[src/rtl/tlb_pkg.sv]
// Shared TLB types and constants: widths, PTE bit positions, walker states,
// the fill-entry layout consumed by the TLB sets, and the PTE address helper.
package tlb_pkg;

  localparam int VA_W   = 64;
  localparam int PA_W   = 56;
  localparam int PPN_W  = 44;
  localparam int PCID_W = 12;
  localparam int LEVELS = 3;
  localparam int VPN_W  = 9 * LEVELS;

  localparam int PTE_V       = 0;
  localparam int PTE_R       = 1;
  localparam int PTE_W       = 2;
  localparam int PTE_X       = 3;
  localparam int PTE_PPN_LSB = 10;

  typedef enum logic [2:0] {
    ST_IDLE,
    ST_REQ,
    ST_WAIT,
    ST_FILL,
    ST_FAULT
  } walk_state_t;

  typedef struct packed {
    logic [VPN_W-1:0]  vpn;
    logic [PPN_W-1:0]  ppn;
    logic [PCID_W-1:0] pcid;
    logic [1:0]        level;
  } tlb_fill_t;

  // Address of the PTE for one level: table base plus 8-byte index, wrapping at PA_W.
  function automatic logic [PA_W-1:0] pte_addr(input logic [PPN_W-1:0] base,
                                               input logic [VPN_W-1:0] vpn,
                                               input logic [1:0]       lvl);
    logic [8:0] idx;
    case (lvl)
      2'd2:    idx = vpn[26:18];
      2'd1:    idx = vpn[17:9];
      default: idx = vpn[8:0];
    endcase
    return PA_W'({base, 12'b0}) + {{(PA_W-12){1'b0}}, idx, 3'b000};
  endfunction

endpackage

[src/rtl/tlb_walk_fill_if.sv]
// Miss, PTE memory and TLB fill signals of the walker; master is the walker side.
interface tlb_walk_fill_if;
  import tlb_pkg::*;

  logic [PPN_W-1:0]  ptbr;
  logic              miss_valid;
  logic              miss_ready;
  logic [VA_W-1:0]   miss_vaddr;
  logic [PCID_W-1:0] miss_pcid;
  logic              mem_req_valid;
  logic              mem_req_ready;
  logic [PA_W-1:0]   mem_req_addr;
  logic              mem_resp_valid;
  logic [63:0]       mem_resp_data;
  logic              fill_valid;
  logic [VPN_W-1:0]  fill_vpn;
  logic [PPN_W-1:0]  fill_ppn;
  logic [PCID_W-1:0] fill_pcid;
  logic [1:0]        fill_level;
  logic              fault;

  modport master (
    input  ptbr, miss_valid, miss_vaddr, miss_pcid,
           mem_req_ready, mem_resp_valid, mem_resp_data,
    output miss_ready, mem_req_valid, mem_req_addr,
           fill_valid, fill_vpn, fill_ppn, fill_pcid, fill_level, fault
  );

  modport slave (
    output ptbr, miss_valid, miss_vaddr, miss_pcid,
           mem_req_ready, mem_resp_valid, mem_resp_data,
    input  miss_ready, mem_req_valid, mem_req_addr,
           fill_valid, fill_vpn, fill_ppn, fill_pcid, fill_level, fault
  );

endinterface

[src/rtl/tlb_pte_decode.sv]
// Combinational PTE classifier for one walk level: leaf detection and all
// fault causes (invalid, reserved W-only, misaligned superpage, pointer at level 0).
module tlb_pte_decode
  import tlb_pkg::*;
(
  input  logic [63:0]      pte,
  input  logic [1:0]       lvl,
  output logic             is_leaf,
  output logic             is_fault,
  output logic [PPN_W-1:0] ppn
);

  logic        invalid;
  logic        misaligned;
  logic [17:0] low_mask;
  logic        unused_bits;

  assign ppn         = pte[PTE_PPN_LSB +: PPN_W];
  assign invalid     = !pte[PTE_V] || (pte[PTE_W] && !pte[PTE_R]);
  assign is_leaf     = pte[PTE_R] || pte[PTE_X];
  assign unused_bits = ^{pte[63:54], pte[9:4]};

  // A superpage leaf must have the PPN bits it replaces by VPN bits cleared.
  always_comb begin
    case (lvl)
      2'd2:    low_mask = 18'h3FFFF;
      2'd1:    low_mask = 18'h001FF;
      default: low_mask = 18'h00000;
    endcase
  end

  assign misaligned = |(ppn[17:0] & low_mask);
  assign is_fault   = invalid || (is_leaf && misaligned) || (!is_leaf && lvl == 2'd0);

endmodule

[src/rtl/tlb_walk_fill.sv]
// Three-level page-table walker that refills the TLB after a miss.
// Optional TLB_WALK_PERF_EN adds saturating walk/fault counters.
module tlb_walk_fill
  import tlb_pkg::*;
(
  input  logic clk,
  input  logic rst,
  tlb_walk_fill_if.master bus
`ifdef TLB_WALK_PERF_EN
  ,
  output logic [31:0] perf_walks,
  output logic [31:0] perf_faults
`endif
);

  walk_state_t       state;
  logic [VPN_W-1:0]  vpn;
  logic [PCID_W-1:0] pcid;
  logic [1:0]        lvl;
  logic              req_valid;
  logic [PA_W-1:0]   req_addr;
  tlb_fill_t         fill;
  logic              fill_pulse;
  logic              fault_pulse;
  logic              is_leaf;
  logic              is_fault;
  logic [PPN_W-1:0]  pte_ppn;
  logic              unused_vaddr;

  assign unused_vaddr = ^{bus.miss_vaddr[VA_W-1:39], bus.miss_vaddr[11:0]};

  tlb_pte_decode u_decode (
    .pte      (bus.mem_resp_data),
    .lvl      (lvl),
    .is_leaf  (is_leaf),
    .is_fault (is_fault),
    .ppn      (pte_ppn)
  );

  // Request address is computed on entry to REQ so it stays fixed under backpressure.
  always_ff @(posedge clk or posedge rst) begin
    if (rst) begin
      state       <= ST_IDLE;
      vpn         <= '0;
      pcid        <= '0;
      lvl         <= 2'd2;
      req_valid   <= 1'b0;
      req_addr    <= '0;
      fill        <= '0;
      fill_pulse  <= 1'b0;
      fault_pulse <= 1'b0;
    end else begin
      fill_pulse  <= 1'b0;
      fault_pulse <= 1'b0;
      case (state)
        ST_IDLE: begin
          if (bus.miss_valid) begin
            vpn       <= bus.miss_vaddr[38:12];
            pcid      <= bus.miss_pcid;
            lvl       <= 2'd2;
            req_valid <= 1'b1;
            req_addr  <= pte_addr(bus.ptbr, bus.miss_vaddr[38:12], 2'd2);
            state     <= ST_REQ;
          end
        end
        ST_REQ: begin
          if (bus.mem_req_ready) begin
            req_valid <= 1'b0;
            state     <= ST_WAIT;
          end
        end
        ST_WAIT: begin
          if (bus.mem_resp_valid) begin
            if (is_fault) begin
              fault_pulse <= 1'b1;
              state       <= ST_FAULT;
            end else if (is_leaf) begin
              fill_pulse <= 1'b1;
              fill       <= '{vpn: vpn, ppn: pte_ppn, pcid: pcid, level: lvl};
              state      <= ST_FILL;
            end else begin
              lvl       <= lvl - 2'd1;
              req_valid <= 1'b1;
              req_addr  <= pte_addr(pte_ppn, vpn, lvl - 2'd1);
              state     <= ST_REQ;
            end
          end
        end
        ST_FILL, ST_FAULT: state <= ST_IDLE;
        default:           state <= ST_IDLE;
      endcase
    end
  end

  assign bus.miss_ready    = (state == ST_IDLE);
  assign bus.mem_req_valid = req_valid;
  assign bus.mem_req_addr  = req_addr;
  assign bus.fill_valid    = fill_pulse;
  assign bus.fill_vpn      = fill.vpn;
  assign bus.fill_ppn      = fill.ppn;
  assign bus.fill_pcid     = fill.pcid;
  assign bus.fill_level    = fill.level;
  assign bus.fault         = fault_pulse;

`ifdef TLB_WALK_PERF_EN
  always_ff @(posedge clk or posedge rst) begin
    if (rst) begin
      perf_walks  <= '0;
      perf_faults <= '0;
    end else begin
      if ((state == ST_FILL || state == ST_FAULT) && perf_walks != 32'hFFFF_FFFF)
        perf_walks <= perf_walks + 32'd1;
      if (state == ST_FAULT && perf_faults != 32'hFFFF_FFFF)
        perf_faults <= perf_faults + 32'd1;
    end
  end
`endif

endmodule
[src/flat_wrapper.sv]
// flat-port wrapper written by rule: the top's interface ports become plain ports
module tlb_walk_fill_flat import tlb_pkg::*;
  (clk, rst, bus_ptbr, bus_miss_valid, bus_miss_vaddr, bus_miss_pcid, bus_mem_req_ready, bus_mem_resp_valid, bus_mem_resp_data, bus_miss_ready, bus_mem_req_valid, bus_mem_req_addr, bus_fill_valid, bus_fill_vpn, bus_fill_ppn, bus_fill_pcid, bus_fill_level, bus_fault);
  tlb_walk_fill_if bus_i ();
  input  logic clk;
  input  logic rst;
  input wire logic [$bits(bus_i.ptbr)-1:0] bus_ptbr;
  input wire logic [$bits(bus_i.miss_valid)-1:0] bus_miss_valid;
  input wire logic [$bits(bus_i.miss_vaddr)-1:0] bus_miss_vaddr;
  input wire logic [$bits(bus_i.miss_pcid)-1:0] bus_miss_pcid;
  input wire logic [$bits(bus_i.mem_req_ready)-1:0] bus_mem_req_ready;
  input wire logic [$bits(bus_i.mem_resp_valid)-1:0] bus_mem_resp_valid;
  input wire logic [$bits(bus_i.mem_resp_data)-1:0] bus_mem_resp_data;
  output wire logic [$bits(bus_i.miss_ready)-1:0] bus_miss_ready;
  output wire logic [$bits(bus_i.mem_req_valid)-1:0] bus_mem_req_valid;
  output wire logic [$bits(bus_i.mem_req_addr)-1:0] bus_mem_req_addr;
  output wire logic [$bits(bus_i.fill_valid)-1:0] bus_fill_valid;
  output wire logic [$bits(bus_i.fill_vpn)-1:0] bus_fill_vpn;
  output wire logic [$bits(bus_i.fill_ppn)-1:0] bus_fill_ppn;
  output wire logic [$bits(bus_i.fill_pcid)-1:0] bus_fill_pcid;
  output wire logic [$bits(bus_i.fill_level)-1:0] bus_fill_level;
  output wire logic [$bits(bus_i.fault)-1:0] bus_fault;
  assign bus_i.ptbr = bus_ptbr;
  assign bus_i.miss_valid = bus_miss_valid;
  assign bus_i.miss_vaddr = bus_miss_vaddr;
  assign bus_i.miss_pcid = bus_miss_pcid;
  assign bus_i.mem_req_ready = bus_mem_req_ready;
  assign bus_i.mem_resp_valid = bus_mem_resp_valid;
  assign bus_i.mem_resp_data = bus_mem_resp_data;
  assign bus_miss_ready = bus_i.miss_ready;
  assign bus_mem_req_valid = bus_i.mem_req_valid;
  assign bus_mem_req_addr = bus_i.mem_req_addr;
  assign bus_fill_valid = bus_i.fill_valid;
  assign bus_fill_vpn = bus_i.fill_vpn;
  assign bus_fill_ppn = bus_i.fill_ppn;
  assign bus_fill_pcid = bus_i.fill_pcid;
  assign bus_fill_level = bus_i.fill_level;
  assign bus_fault = bus_i.fault;
  tlb_walk_fill u_core (.clk(clk), .rst(rst), .bus(bus_i));
endmodule
[config.mk]
export PLATFORM = ihp-sg13g2
export DESIGN_NAME = tlb_walk_fill_flat
export DESIGN_NICKNAME = d
export VERILOG_FILES = /design/src/rtl/tlb_pkg.sv /design/src/rtl/tlb_walk_fill_if.sv /design/src/rtl/tlb_pte_decode.sv /design/src/rtl/tlb_walk_fill.sv /design/src/flat_wrapper.sv
export SDC_FILE = /design/constraint.sdc
export NUM_CORES = 1
export LEC_CHECK = 0
export ABC_CLOCK_PERIOD_IN_PS = 5100
export BUFFER_PORTS_ARGS = -buffer_cell sg13g2_buf_2
export CAP_MARGIN = 40
export CORE_ASPECT_RATIO = 0.9
export CORE_MARGIN = 20
export CORE_UTILIZATION = 41
export CTS_BUF_LIST = sg13g2_buf_8
export CTS_CLUSTER_DIAMETER = 120
export DETAILED_ROUTE_END_ITERATION = 16
export GPL_TIMING_DRIVEN = 0
export HOLD_SLACK_MARGIN = 0.15
export PLACE_DENSITY = 0.67
export SLEW_MARGIN = 20
export SYNTH_ARGS = -nofsm -noshare
export SYNTH_HDL_FRONTEND = slang
export SYNTH_HIERARCHICAL = 1
export SYNTH_SLANG_ARGS = --single-unit
[constraint.sdc]
create_clock -name clk -period 5.1 [get_ports clk]
set_clock_uncertainty 0.1 [all_clocks]
set_input_delay 1.02 -clock clk [delete_from_list [all_inputs] [get_ports clk]]
set_output_delay 1.02 -clock clk [all_outputs]
set_load 0.02 [all_outputs]
# Word-level counts from Yosys, hierarchy flattened

Cells that the tools add are included.
W data, S select, Z words.

Bits in registers: 188
Input bits: 189
Logic and storage cells: 83

Add/sub/neg operators: 3
Reduce and logical (&&, ||, !) cells: 20
Bitwise logic cells: 2
Equality and inequality tests: 11
Mux-type cells: 35

Operators with widths:

| operator             | count |
|---|---|
| $mux W56             | 4 |
| $add A56 B12 Y56     | 2 |
| $pmux W56 S2         | 1 |
| $mux W9              | 4 |
| $pmux W18 S2         | 1 |
| $and A18 B18 Y18     | 1 |
| $pmux W9 S2          | 1 |
| $reduce_or A18 Y1    | 1 |
| $mux W1              | 12 |
| $mux W3              | 4 |
| $mux W2              | 5 |
| $ne A2 B2 Y1 const B | 5 |
| $pmux W3 S3          | 1 |
| $reduce_and A6 Y1    | 1 |
| $reduce_and A5 Y1    | 1 |
| $eq A2 B1 Y1 const B | 2 |
| $eq A2 B2 Y1 const B | 2 |
| $logic_or A1 B1 Y1   | 4 |
| $pmux W2 S2          | 1 |
| $reduce_and A4 Y1    | 1 |
| $eq A3 B1 Y1 const B | 1 |
| $eq A3 B2 Y1 const B | 1 |
| $logic_and A1 B1 Y1  | 3 |
| $logic_not A1 Y1     | 3 |
| other kinds (9)      | 9 |

# Longest topological paths before layout

Gate-level depths: netlist of the first run.

Word-level depth: 15
Depth in mapped cells: 14
Mapped depth without buffers: 9

# By module

The synthesis of the first run kept the hierarchy.

By module, submodules not included:

| module         | cells each | area an instance (um^2) | sequential area each (um^2) | instances |
|---|---|---|---|---|
| tlb_walk_fill  | 547        | 14,538.8                | 9,062.9                     | 1 |
| tlb_pte_decode | 62         | 489.9                   | 0.0                         | 1 |

# Worst setup path after synthesis of the first run

OpenSTA, ideal clock, no wires.

Kind: input to register
From: input bus_mem_resp_data[1]
To: register u_core.fill, in the netlist u_core/bus.fill_pcid[10]
Stages: 12
Required time: 4.881 ns
Arrival time: 2.165 ns
Path slack: 2.717 ns
Cells stage by stage: nor2_1 inv_1 and3_1 a22oi_1 nand4_1 buf_4 nor2b_2 nand4_1 buf_4 buf_8 buf_8 mux2_1

Elaborated cells on any way between the ends: 11
Classes of those cells: 1 x bitwise; 10 x reduce/logical

RTL lines:

| what                                                      | line                 | source |
|---|---|---|
| start, declared                                           | flat_wrapper.sv:13   | `input wire logic [$bits(bus_i.mem_resp_data)-1:0] bus_mem_resp_data;` |
| $logic_or A1 B1 Y1 (*)                                    | tlb_pte_decode.sv:20 | `assign is_leaf = pte[PTE_R] \|\| pte[PTE_X];` |
| via u_core.is_leaf                                        | tlb_walk_fill.sv:25  | `logic is_leaf;` |
| $logic_and A1 B1 Y1 or $logic_not A1 Y1 (tied branches)   | tlb_pte_decode.sv:33 | `assign is_fault = invalid \|\| (is_leaf && misaligned) \|\| (!is_leaf && lvl == 2'd0);` |
| $logic_or A1 B1 Y1 or $logic_and A1 B1 Y1 (tied branches) | tlb_pte_decode.sv:33 |  |
| $logic_or A1 B1 Y1 (*)                                    | tlb_pte_decode.sv:33 |  |
| via u_core.is_fault                                       | tlb_walk_fill.sv:26  | `logic is_fault;` |
| $not A1 Y1 (no source line) (*)                           | -                    |  |
| $reduce_and A4 Y1 (no source line) (*)                    | -                    |  |
| end signal, assigned                                      | tlb_walk_fill.sv:79  | `fill <= '{vpn: vpn, ppn: pte_ppn, pcid: pcid, level: lvl};` |
| end, declared                                             | tlb_walk_fill.sv:22  | `tlb_fill_t fill;` |

Mark *: on every way through the listed nets, which the timed path passes. The rest lies on a longest branch.
A chain may end at the register's enable or synchronous reset.

# Worst setup path in the final report of the first run

From: input bus_mem_resp_data[27]
To: register u_core.fill, in the netlist u_core/bus.fill_ppn[0]

Cells in the longest elaborated chain, start to end: 7

Ends and longest elaborated chain:

| what                               | line                 | source |
|---|---|---|
| $and A18 B18 Y18                   | tlb_pte_decode.sv:32 | `assign misaligned = \|(ppn[17:0] & low_mask);` |
| $reduce_or A18 Y1                  | tlb_pte_decode.sv:32 |  |
| $logic_and A1 B1 Y1                | tlb_pte_decode.sv:33 |  |
| $logic_or A1 B1 Y1 (2 in series)   | tlb_pte_decode.sv:33 |  |
| via u_core.is_fault                | tlb_walk_fill.sv:26  |  |
| $not A1 Y1 (no source line)        | -                    |  |
| $reduce_and A4 Y1 (no source line) | -                    |  |

The timed path passes the listed nets, and every way through them passes these cells.

==> results.json, run 1 <==
{
  "max_slew.worst_pin.slew_ns": 0.3024,
  "fillCellCount": 1896,
  "grt.total_usage_pct": 8.780,
  "core_um2": 35820,
  "place_congestion": 0.5800,
  "die_h_um": 221.6,
  "syn_area_per_cell_um2": 24.68,
  "cp.arrival_ns": 3.08,
  "finalCritPeriodShare_pct": 58.80,
  "setup_viol": 0,
  "crit_type": "in -> reg",
  "syn-instance-count": 609,
  "seq_area_frac_synth_pct": 60.30,
  "timing.rr.start": "u_core/lvl[1]$_DFFE_PP1P_",
  "cts_tree": "built",
  "maxCapViolations": 0,
  "r2r_slack_ns": 2.57,
  "utilization_pct": 52.99,
  "synth_cell_types": 28,
  "cts_setup_buffers": 0,
  "cts_root_buffer": "buf_8",
  "slew_viol_final": 0,
  "route.detailed.drc": 0,
  "synth_warnings": 5,
  "area_growth_pct": 26.28,
  "viasPerCell": 5.810,
  "status": "complete, but fails checks",
  "wl_per_cell_um": 36.58,
  "ir_drop_mv": 4.837,
  "holdPathStages": 2,
  "grt_max_degree": 17,
  "fp-row-count": 47,
  "grt_pass1_wl_um": 51760,
  "nWellTaps": 0,
  "hp-start": "u_core/bus.fill_level[1]$_DFFE_PP0P_",
  "antenna_found_initial": 0,
  "final_antenna_net_count": 0,
  "wl_um": 35920,
  "htreeDepth": 5,
  "rsz0062_at_grt": "no",
  "grt_pass1_vias": 6570,
  "overflow": 0,
  "port_buffers": 251,
  "hold_buffers": 0,
  "reg2reg_to": "u_core/bus.fill_ppn[0]$_DFFE_PP0P_",
  "dp_slack_ns": 1.760,
  "crit_start": "bus_mem_resp_data[27]",
  "cts_made_buffers": 49,
  "max-slew-margin-rel_pct": 87.94,
  "leakage_uw": 1.201,
  "whs_ns": 0.1862,
  "fin_setup_tns_ns": 0,
  "failed_checks": "max-fanout violations",
  "syn_area_um2": 15030,
  "synth-seq-cells": 185,
  "num-nets-final": 1166,
  "yosysTopAreaCell": "dfrbpq_1",
  "path_max_fanout": 8,
  "hold_class": "reg -> reg",
  "hold_violations": 0,
  "clock_sinks": 185,
  "yosysTopAreaCellShare_pct": 60.30,
  "worstPathRequired_ns": 5.18,
  "synth.area.top_cells": "dfrbpq_1 60%, mux2_1 27%, buf_1 2.5%",
  "dr.pass1.iters": 4,
  "design.die.area_um2": 53590,
  "clk_latency_ns": 0.31,
  "drive_gt1_share_pct": 33.91,
  "hpwl_um": 28990,
  "post_cts_resized": 0,
  "end_kind": "flip-flop",
  "initial_core_util_pct": 41.96,
  "first_iter_violations": 152,
  "fp.dieW_um": 241.8,
  "diodes": 0,
  "finalWorstSetupSlack_ns": 2.101,
  "drv_fanout": 1,
  "holdPathEnd": "u_core/bus.fill_level[1]$_DFFE_PP0P_",
  "ios": 334,
  "clkTransAtPathRegs_ns": 0.03,
  "powerDensity_nw_per_um2": 311.3,
  "worstRegToRegCells": 16,
  "startpoint_type": "primary input",
  "design_area_um2": 18980,
  "final.min_clock_period_ns": 2.999,
  "placed_area_um2": 17780,
  "max_freq_mhz": 333.5,
  "vias": 5705,
  "clk_path_buf_depth": 3
}
==> cell usage in the layout (no fill, tap or decap) <==
master    count
buf_2       257
mux2_1      222
dfrbpq_1    185
buf_1       116
buf_8        57
nand2_1      25
buf_4        15
inv_1        14
nand3_1      13
a21oi_1      13
nand2b_1     12
and2_1       10
a21o_1       10
nor3_1        6
o21ai_1       5
nor2_1        5
and3_1        3
tielo         3
nand4_1       2
nor2_2        1
nor3_2        1
nor2b_2       1
or2_1         1
nor2b_1       1
nand3b_1      1
nor4_2        1
nor4_1        1
a22oi_1       1
==> logic make-up after synthesis <==
family | share of synthesized area [%]
AO/OA/AOI/OAI | 2.004
buffers and inverters | 5.831
flip-flops | 60.30
multiplexers | 26.80
other | 0.04829
AND/OR/NAND/NOR | 5.010
==> worst max-delay path: stages <==
cell and delay (ns):
buf_2 0.06, nor4_1 0.15, nand3_1 0.22, o21ai_1 0.14, nand4_1 0.17, buf_4 0.13, nor2b_2 0.06, nand4_1 0.14
buf_4 0.15, buf_8 0.09, buf_1 0.22, buf_8 0.14, buf_1 0.20, mux2_1 0.18
==> per-layer routing <==
layer / up-vias / wire, um / GRT usage (%)
Metal1: 2976 / - / -
Metal2: 2702 / 17180 / 19.13
Metal3: 27 / 18570 / 16.24
Metal4: 0 / 170 / 0
Metal5: - / 0 / 0
==> report_power, final <==
group | switching [uW] | total, uW | internal [uW]
clock | 430 | 1140 | 708
sequential | 233 | 3050 | 2820
combinational | 812 | 1720 | 905
total | 1470 | 5910 | 4430
==> layout make-up <==
cell class	count	area (um^2)	share of cell area [%]
inverters	7	38.10	0.2008
flip-flops and latches	185	9063	47.75
tie cells	3	21.77	0.1147
clock inverters	7	38.10	0.2008
multi-input cells	335	5082	26.78
repair buffers	315	2742	14.45
plain buffers	81	838.3	4.417
clock buffers	49	1156	6.090
==> state kept, by name, summed over array words and instances, names as in the netlist <==
signal / cells
u_core/bus.mem_req_addr: 53
u_core/bus.fill_vpn: 27
u_core/lvl: 2
u_core/bus.fill_pcid: 12
u_core/vpn: 27
u_core/state: 3
u_core/bus.mem_req_valid: 1
u_core/bus.fill_valid: 1
u_core/pcid: 12
u_core/bus.fault: 1
u_core/bus.fill_ppn: 44
u_core/bus.fill_level: 2
==> per-stage QoR <==
| step | cells | power, uW |
|---|---|---|
| 2_1_floorplan | 611 | 4135 |
| 3_3_place_gp | 862 | 4766 |
| 3_5_place_dp | 926 | 4803 |
| 4_1_cts | 982 | 5947 |
| 5_1_grt | 982 | 6159 |
| 6_report | 982 | 5907 |
==> worst max path at each step <==
stage,endpoint,slack [ns],depth (start not counted)
final,u_core/bus.fill_ppn[0]$_DFFE_PP0P_,2.10,14
after global routing,u_core/bus.fill_ppn[0]$_DFFE_PP0P_,1.94,15
after CTS,u_core/bus.fill_ppn[1]$_DFFE_PP0P_,2.08,15
after detailed placement,u_core/bus.fill_ppn[0]$_DFFE_PP0P_,1.76,15
after global placement,u_core/bus.fill_valid$_DFF_PP0_,-0.75,2
after floorplan,u_core/bus.fault$_DFF_PP0_,0.63,1
==> synthesized netlist by cell type <==
library cell,count
nor2b_1,1
nor2b_2,1
a22oi_1,1
nand2_1,25
inv_1,7
a21oi_1,13
tielo,1
dfrbpq_1,185
buf_1,52
buf_2,6
and2_1,10
a21o_1,10
nand3_1,13
nand2b_1,12
and3_1,3
nor4_2,1
nor3_1,6
nor4_1,1
nor3_2,1
o21ai_1,5
nand3b_1,1
or2_1,1
mux2_1,222
nand4_1,2
buf_4,15
buf_8,8
nor2_1,5
nor2_2,1
(Power assumes the default switching activity.)
==> inputs of run 2 (changes only) <==
--- a/config.mk
+++ b/config.mk
@@ -5,7 +5,7 @@
 export SDC_FILE = /design/constraint.sdc
 export NUM_CORES = 1
 export LEC_CHECK = 0
-export ABC_CLOCK_PERIOD_IN_PS = 5100
+export ABC_CLOCK_PERIOD_IN_PS = 2670
 export BUFFER_PORTS_ARGS = -buffer_cell sg13g2_buf_2
 export CAP_MARGIN = 40
 export CORE_ASPECT_RATIO = 0.9
@@ -16,7 +16,7 @@
 export DETAILED_ROUTE_END_ITERATION = 16
 export GPL_TIMING_DRIVEN = 0
 export HOLD_SLACK_MARGIN = 0.15
-export PLACE_DENSITY = 0.67
+export PLACE_DENSITY = 0.69
 export SLEW_MARGIN = 20
 export SYNTH_ARGS = -nofsm -noshare
 export SYNTH_HDL_FRONTEND = slang
==> constraint.sdc (replaced) <==
create_clock -name clk -period 2.67 [get_ports clk]
set_clock_uncertainty 0.1 [all_clocks]
set_input_delay 0.534 -clock clk [delete_from_list [all_inputs] [get_ports clk]]
set_output_delay 0.534 -clock clk [all_outputs]
set_load 0.02 [all_outputs]
==> results.json, run 2 (same netlist as run 1, synthesis figures left out) <==
{
  "hpwl_um": 29130,
  "holdPathStages": 2,
  "crit_type": "reg -> reg",
  "die_h_um": 221.6,
  "fp.dieW_um": 241.8,
  "worstPathRequired_ns": 2.76,
  "worstRegToRegCells": 16,
  "clk_path_buf_depth": 3,
  "final.min_clock_period_ns": 2.404,
  "core_um2": 35820,
  "finalWorstSetupSlack_ns": 0.2659,
  "crit_family": "buffers and inverters",
  "cpMostUsedCell": "buf_1",
  "max-slew-margin-rel_pct": 88.67,
  "cp.arrival_ns": 2.49,
  "drv_fanout": 1,
  "grt_pass1_vias": 6403,
  "drive_gt1_share_pct": 34.08,
  "setup_viol": 0,
  "utilization_pct": 53.02,
  "route.detailed.drc": 0,
  "wl_metal4_um": 435,
  "ios": 334,
  "grt_max_degree": 17,
  "whs_ns": 0.1899,
  "diodes": 0,
  "routedLengthmetal2_um": 17670,
  "design.die.area_um2": 53590,
  "cts_made_buffers": 49,
  "clkTransAtPathRegs_ns": 0.03,
  "ir_drop_mv": 10.93,
  "cts_root_buffer": "buf_8",
  "max_freq_mhz": 416.0,
  "critPathSlowestCell": "buf_1",
  "dp_slack_ns": -0.1006,
  "cp.depth": 16,
  "viasPerCell": 5.806,
  "nWellTaps": 0,
  "fin_setup_tns_ns": 0,
  "crit_chain": "inv_1, buf_1, buf_2, inv_1, and3_1, a22oi_1, nand4_1, buf_4, nor2b_2, nand4_1, buf_4, buf_8, buf_1, buf_8, buf_1, mux2_1",
  "leakage_uw": 1.194,
  "rsz0062_at_grt": "no",
  "grt.total_usage_pct": 8.715,
  "layout_commonest_cell": "buf_2",
  "largest_register_ffs": 53,
  "port_buffers": 251,
  "hold_buffers": 0,
  "overflow": 0,
  "startpoint_type": "flip-flop",
  "maxCapViolations": 0,
  "dr.pass1.iters": 4,
  "htreeDepth": 5,
  "crit_path_max_incr_delay_ns": 0.20,
  "clk_latency_ns": 0.31,
  "hold_violations": 0,
  "clock_sinks": 185,
  "wl_metal3_um": 17910,
  "max_slew.worst_pin.slew_ns": 0.2842,
  "antenna_found_initial": 0,
  "wl_um": 36020,
  "slew_viol_final": 0,
  "area_growth_pct": 26.36,
  "highest_layer": "Metal4",
  "num-nets-final": 1167,
  "first_iter_violations": 186,
  "path_max_fanout": 8,
  "layout_common_cells": "258 x buf_2, 222 x mux2_1, 185 x dfrbpq_1",
  "failed_checks": "max-fanout violations",
  "hold_class": "reg -> reg",
  "place_congestion": 0.5809,
  "status": "complete, but fails checks",
  "finalCritPeriodShare_pct": 90.04,
  "grt_pass1_wl_um": 51100,
  "wl_per_cell_um": 36.64,
  "cts_tree": "built",
  "worst-path-buf-inv": 10,
  "vias": 5707,
  "initial_core_util_pct": 41.96,
  "fp-row-count": 47,
  "final_antenna_net_count": 0,
  "end_kind": "flip-flop",
  "powerDensity_nw_per_um2": 594.1
}
-- run 2: changes by cell type in the layout (fill, tap and decap cells not counted), sizes merged --
cell  delta
buf      +1
-- run 2: final cells by class --
cell class | count | area (um^2)
Inverter | 7 | 39.92
Timing Repair Buffer | 316 | 2751
Buffer | 81 | 838.3
Tie cell | 3 | 21.77
Fill cell | 1934 | 16830
Multi-Input combinational cell | 335 | 5082
Clock buffer | 49 | 1156
Sequential cell | 185 | 9063
Clock inverter | 7 | 38.10
-- run 2: worst min-delay path, stage by stage, from the launching register on --
cell and delay [ns]:
dfrbpq_1 0.18, nand2_1 0.04, o21ai_1 0.04
-- run 2: per-stage QoR --
step / std cells / area (um^2) / power [uW]
floorplan: 611 / 15050 / 7872
global placement: 862 / 17320 / 9056
detailed placement: 927 / 17790 / 9169
CTS: 983 / 18990 / 11350
global route: 983 / 18990 / 11750
finish: 983 / 18990 / 11280
-- run 2: power breakdown --
group          switching [uW]  internal, uW  total (uW)
clock                     823          1350        2180
combinational            1560          1730        3290
sequential                434          5380        5820
total                    2810          8470       11300
-- run 2: per-layer routing --
| layer | up-vias | GRT usage (%) |
|---|---|---|
| Metal1 | 2970 | - |
| Metal2 | 2684 | 19.73 |
| Metal3 | 53 | 15.46 |
| Metal4 | 0 | 0.1071 |
| Metal5 | - | 0 |
-- run 2: worst paths after layout --
| kind | startpoint | end | slack, ns |
|---|---|---|---|
| max | u_core/lvl[1]$_DFFE_PP1P_ | u_core/bus.fill_level[0]$_DFFE_PP0P_ | 0.27 |
| min reg2reg | u_core/bus.fill_level[1]$_DFFE_PP0P_ | u_core/bus.fill_level[1]$_DFFE_PP0P_ | 0.19 |
| min | u_core/bus.fill_level[1]$_DFFE_PP0P_ | u_core/bus.fill_level[1]$_DFFE_PP0P_ | 0.19 |
| max reg2reg | u_core/lvl[1]$_DFFE_PP1P_ | u_core/bus.fill_level[0]$_DFFE_PP0P_ | 0.27 |
| min in group asynchronous | rst | u_core/bus.mem_req_addr[50]$_DFFE_PP0P_ | 0.67 |
| max in group asynchronous | rst | u_core/bus.fill_ppn[43]$_DFFE_PP0P_ | 1.19 |
-- run 2: what timing repair did --
item | 4_1_cts | 5_1_grt
endpoints found under the setup margin | 0 | 7
gates resized for setup | 0 | 1
setup buffers | 0 | 0
==> inputs of run 3 (changes only) <==
--- a/config.mk
+++ b/config.mk
@@ -11,14 +11,12 @@
 export CORE_ASPECT_RATIO = 0.9
 export CORE_MARGIN = 20
 export CORE_UTILIZATION = 41
-export CTS_BUF_LIST = sg13g2_buf_8
 export CTS_CLUSTER_DIAMETER = 120
 export DETAILED_ROUTE_END_ITERATION = 16
 export GPL_TIMING_DRIVEN = 0
 export HOLD_SLACK_MARGIN = 0.15
-export PLACE_DENSITY = 0.69
+export PLACE_DENSITY = 0.67
 export SLEW_MARGIN = 20
 export SYNTH_ARGS = -nofsm -noshare
 export SYNTH_HDL_FRONTEND = slang
-export SYNTH_HIERARCHICAL = 1
 export SYNTH_SLANG_ARGS = --single-unit
==> results.json, run 3 <==
{
  "powerDensity_nw_per_um2": 608.0,
  "grt_pass1_wl_um": 71510,
  "end_kind": "flip-flop",
  "hp-start": "u_core.vpn[18]$_DFFE_PP0P_",
  "status": "complete, but fails checks",
  "worstRegToRegCells": 12,
  "holdPathStages": 2,
  "synth_cell_types": 30,
  "diodes": 0,
  "grt_max_degree": 17,
  "seq_area_frac_synth_pct": 52.36,
  "clock_sinks": 185,
  "layout_common_cells": "295 x buf_2, 185 x mux2_1, 185 x dfrbpq_1",
  "drv_fanout": 1,
  "fp.dieW_um": 256.6,
  "placed_area_um2": 20590,
  "syn-instance-count": 854,
  "r2r_slack_ns": 0.27,
  "cts_made_buffers": 49,
  "largest_register_ffs": 53,
  "final_antenna_net_count": 0,
  "ir_drop_mv": 23.45,
  "syn_area_um2": 17310,
  "holdPathEnd": "u_core.vpn[18]$_DFFE_PP0P_",
  "yosysTopAreaCellShare_pct": 52.36,
  "synth.area.top_cells": "dfrbpq_1 52%, mux2_1 19%, nand3b_1 7.2%",
  "port_buffers": 277,
  "core_um2": 40820,
  "syn_area_per_cell_um2": 20.27,
  "place_congestion": 0.5832,
  "cts_root_buffer": "buf_8",
  "dp.cells": 1236,
  "p_total_uw": 13450,
  "max_freq_mhz": 401.2,
  "htreeDepth": 5,
  "layout_commonest_cell": "buf_2",
  "overflow": 0,
  "grt.total_usage_pct": 10.75,
  "timing.rr.start": "u_core.state[1]$_DFFE_PP0P_",
  "wl_per_cell_um": 38.67,
  "design_area_um2": 22130,
  "rsz0062_at_grt": "no",
  "max_slew.worst_pin.slew_ns": 0.3205,
  "viasPerCell": 6.356,
  "route.detailed.drc": 0,
  "nWellTaps": 0,
  "finalWorstSetupSlack_ns": 0.1776,
  "design.die.area_um2": 60280,
  "initial_core_util_pct": 42.40,
  "die_h_um": 234.9,
  "drive_gt1_share_pct": 27.94,
  "finalCritPeriodShare_pct": 93.35,
  "cts_tree": "built",
  "worstPathRequired_ns": 2.82,
  "clk_path_buf_depth": 3,
  "fp-row-count": 50,
  "wl_um": 49970,
  "synth_warnings": 1,
  "area_growth_pct": 27.85,
  "dp_slack_ns": -0.4855,
  "ios": 334,
  "max-slew-margin-rel_pct": 87.22,
  "grt_pass1_vias": 8940,
  "clkTransAtPathRegs_ns": 0.03,
  "cts_setup_buffers": 0,
  "yosysTopAreaCell": "dfrbpq_1",
  "synth_ff_type": "dfrbpq_1",
  "slew_viol_final": 0,
  "hpwl_um": 40640,
  "num-nets-final": 1476,
  "antenna_found_initial": 0,
  "leakage_uw": 1.320,
  "reg2reg_to": "u_core.bus.fill_ppn[16]$_DFFE_PP0P_",
  "hold_violations": 0,
  "stdcell_count": 1292,
  "vias": 8212,
  "setup_viol": 0,
  "clk_latency_ns": 0.37,
  "crit_type": "in -> reg",
  "final.min_clock_period_ns": 2.492,
  "hold_class": "reg -> reg",
  "failed_checks": "max-fanout violations",
  "synth-seq-cells": 185,
  "dr.pass1.iters": 4,
  "startpoint_type": "primary input",
  "maxCapViolations": 0,
  "path_max_fanout": 8,
  "synth_common_cells": "185 x dfrbpq_1, 185 x mux2_1, 98 x nand3b_1",
  "cp.arrival_ns": 2.64,
  "first_iter_violations": 505
}
run 3: cell types whose count changed after synthesis, moves of 5 or more:
cell | before | now
nand3b_1 | 1 | 98
a22oi_1 | 1 | 53
nand2_1 | 25 | 77
nand4_1 | 2 | 52
and2_1 | 10 | 57
mux2_1 | 222 | 185
buf_2 | 6 | 17
a21o_1 | 10 | 0
a21oi_1 | 13 | 5
nand2b_1 | 12 | 4
buf_4 | 15 | 9
a221oi_1 | 0 | 5
nor3_1 | 6 | 1
run 3: kinds of logic after synthesis:
group | after synthesis | share of synthesized area (%)
AOI/OAI and AO/OA | 70 | 4.370
xor gates and xnor gates | 1 | 0.08387
buffers and inverters | 85 | 4.529
DFF | 185 | 52.36
muxes | 185 | 19.39
other | 1 | 0.04193
and+or+nand+nor | 327 | 19.22
run 3: cell type report:
class / count / area [um^2]
sequential: 185 / 9063
multi-input combinational: 583 / 7455
clock inverter: 7 / 38.10
timing repair buffer: 380 / 3262
tie: 3 / 21.77
clock buffer: 49 / 1504
buffer: 79 / 751.2
inverter: 6 / 34.47
fill: 2235 / 18690
run 3: repair_timing:
action,CTS,global route
endpoints found under the setup margin,17,0
hold buffers,0,0
resized for setup,1,0
run 3: worst max-delay path by stage:
stage / from / cells past startpoint / slack [ns] / to
finish: bus_mem_resp_data[22] / 11 / 0.18 / u_core.bus.fill_ppn[16]$_DFFE_PP0P_
CTS: bus_mem_resp_data[22] / 11 / 0.10 / u_core.bus.fill_ppn[22]$_DFFE_PP0P_
floorplan: rst / 1 / 0.23 / u_core.bus.fault$_DFF_PP0_
global route: bus_mem_resp_data[22] / 11 / 0.03 / u_core.bus.fill_ppn[19]$_DFFE_PP0P_
global placement: rst / 2 / -0.60 / u_core.bus.fill_ppn[14]$_DFFE_PP0P_
detailed placement: bus_mem_resp_data[22] / 11 / -0.49 / u_core.bus.fill_ppn[16]$_DFFE_PP0P_
run 3: layer usage:
| metal | global-route usage (%) | wire length (um) | vias up |
|---|---|---|---|
| Metal1 | - | - | 4139 |
| Metal2 | 25.15 | 24910 | 3882 |
| Metal3 | 17.95 | 23380 | 188 |
| Metal4 | 0.7403 | 1660 | 3 |
| Metal5 | 0 | 19 | - |
run 3: power breakdown:
part	internal, uW	switching, uW
Combinational	2220	2410
Clock	1790	917
Sequential	5580	545
run 3: worst max-delay path: stages:
cell	delay, ns
buf_2	0.08
or4_1	0.21
nor4_1	0.25
a221oi_1	0.23
nor4_2	0.16
buf_2	0.17
buf_8	0.11
buf_2	0.22
buf_8	0.14
buf_1	0.28
mux2_1	0.24
run 3: per-stage QoR:
step | util (%) | hold slack, ns | setup TNS (ns)
6_report | 54.21 | 0.2116 | 0
5_1_grt | 54.21 | 0.2118 | 0
4_1_cts | 54.21 | 0.2046 | 0
3_5_place_dp | 50.43 | 0.1976 | -14.12
3_3_place_gp | 48.60 | 0.1929 | -94.70
2_1_floorplan | - | 0.1760 | 0
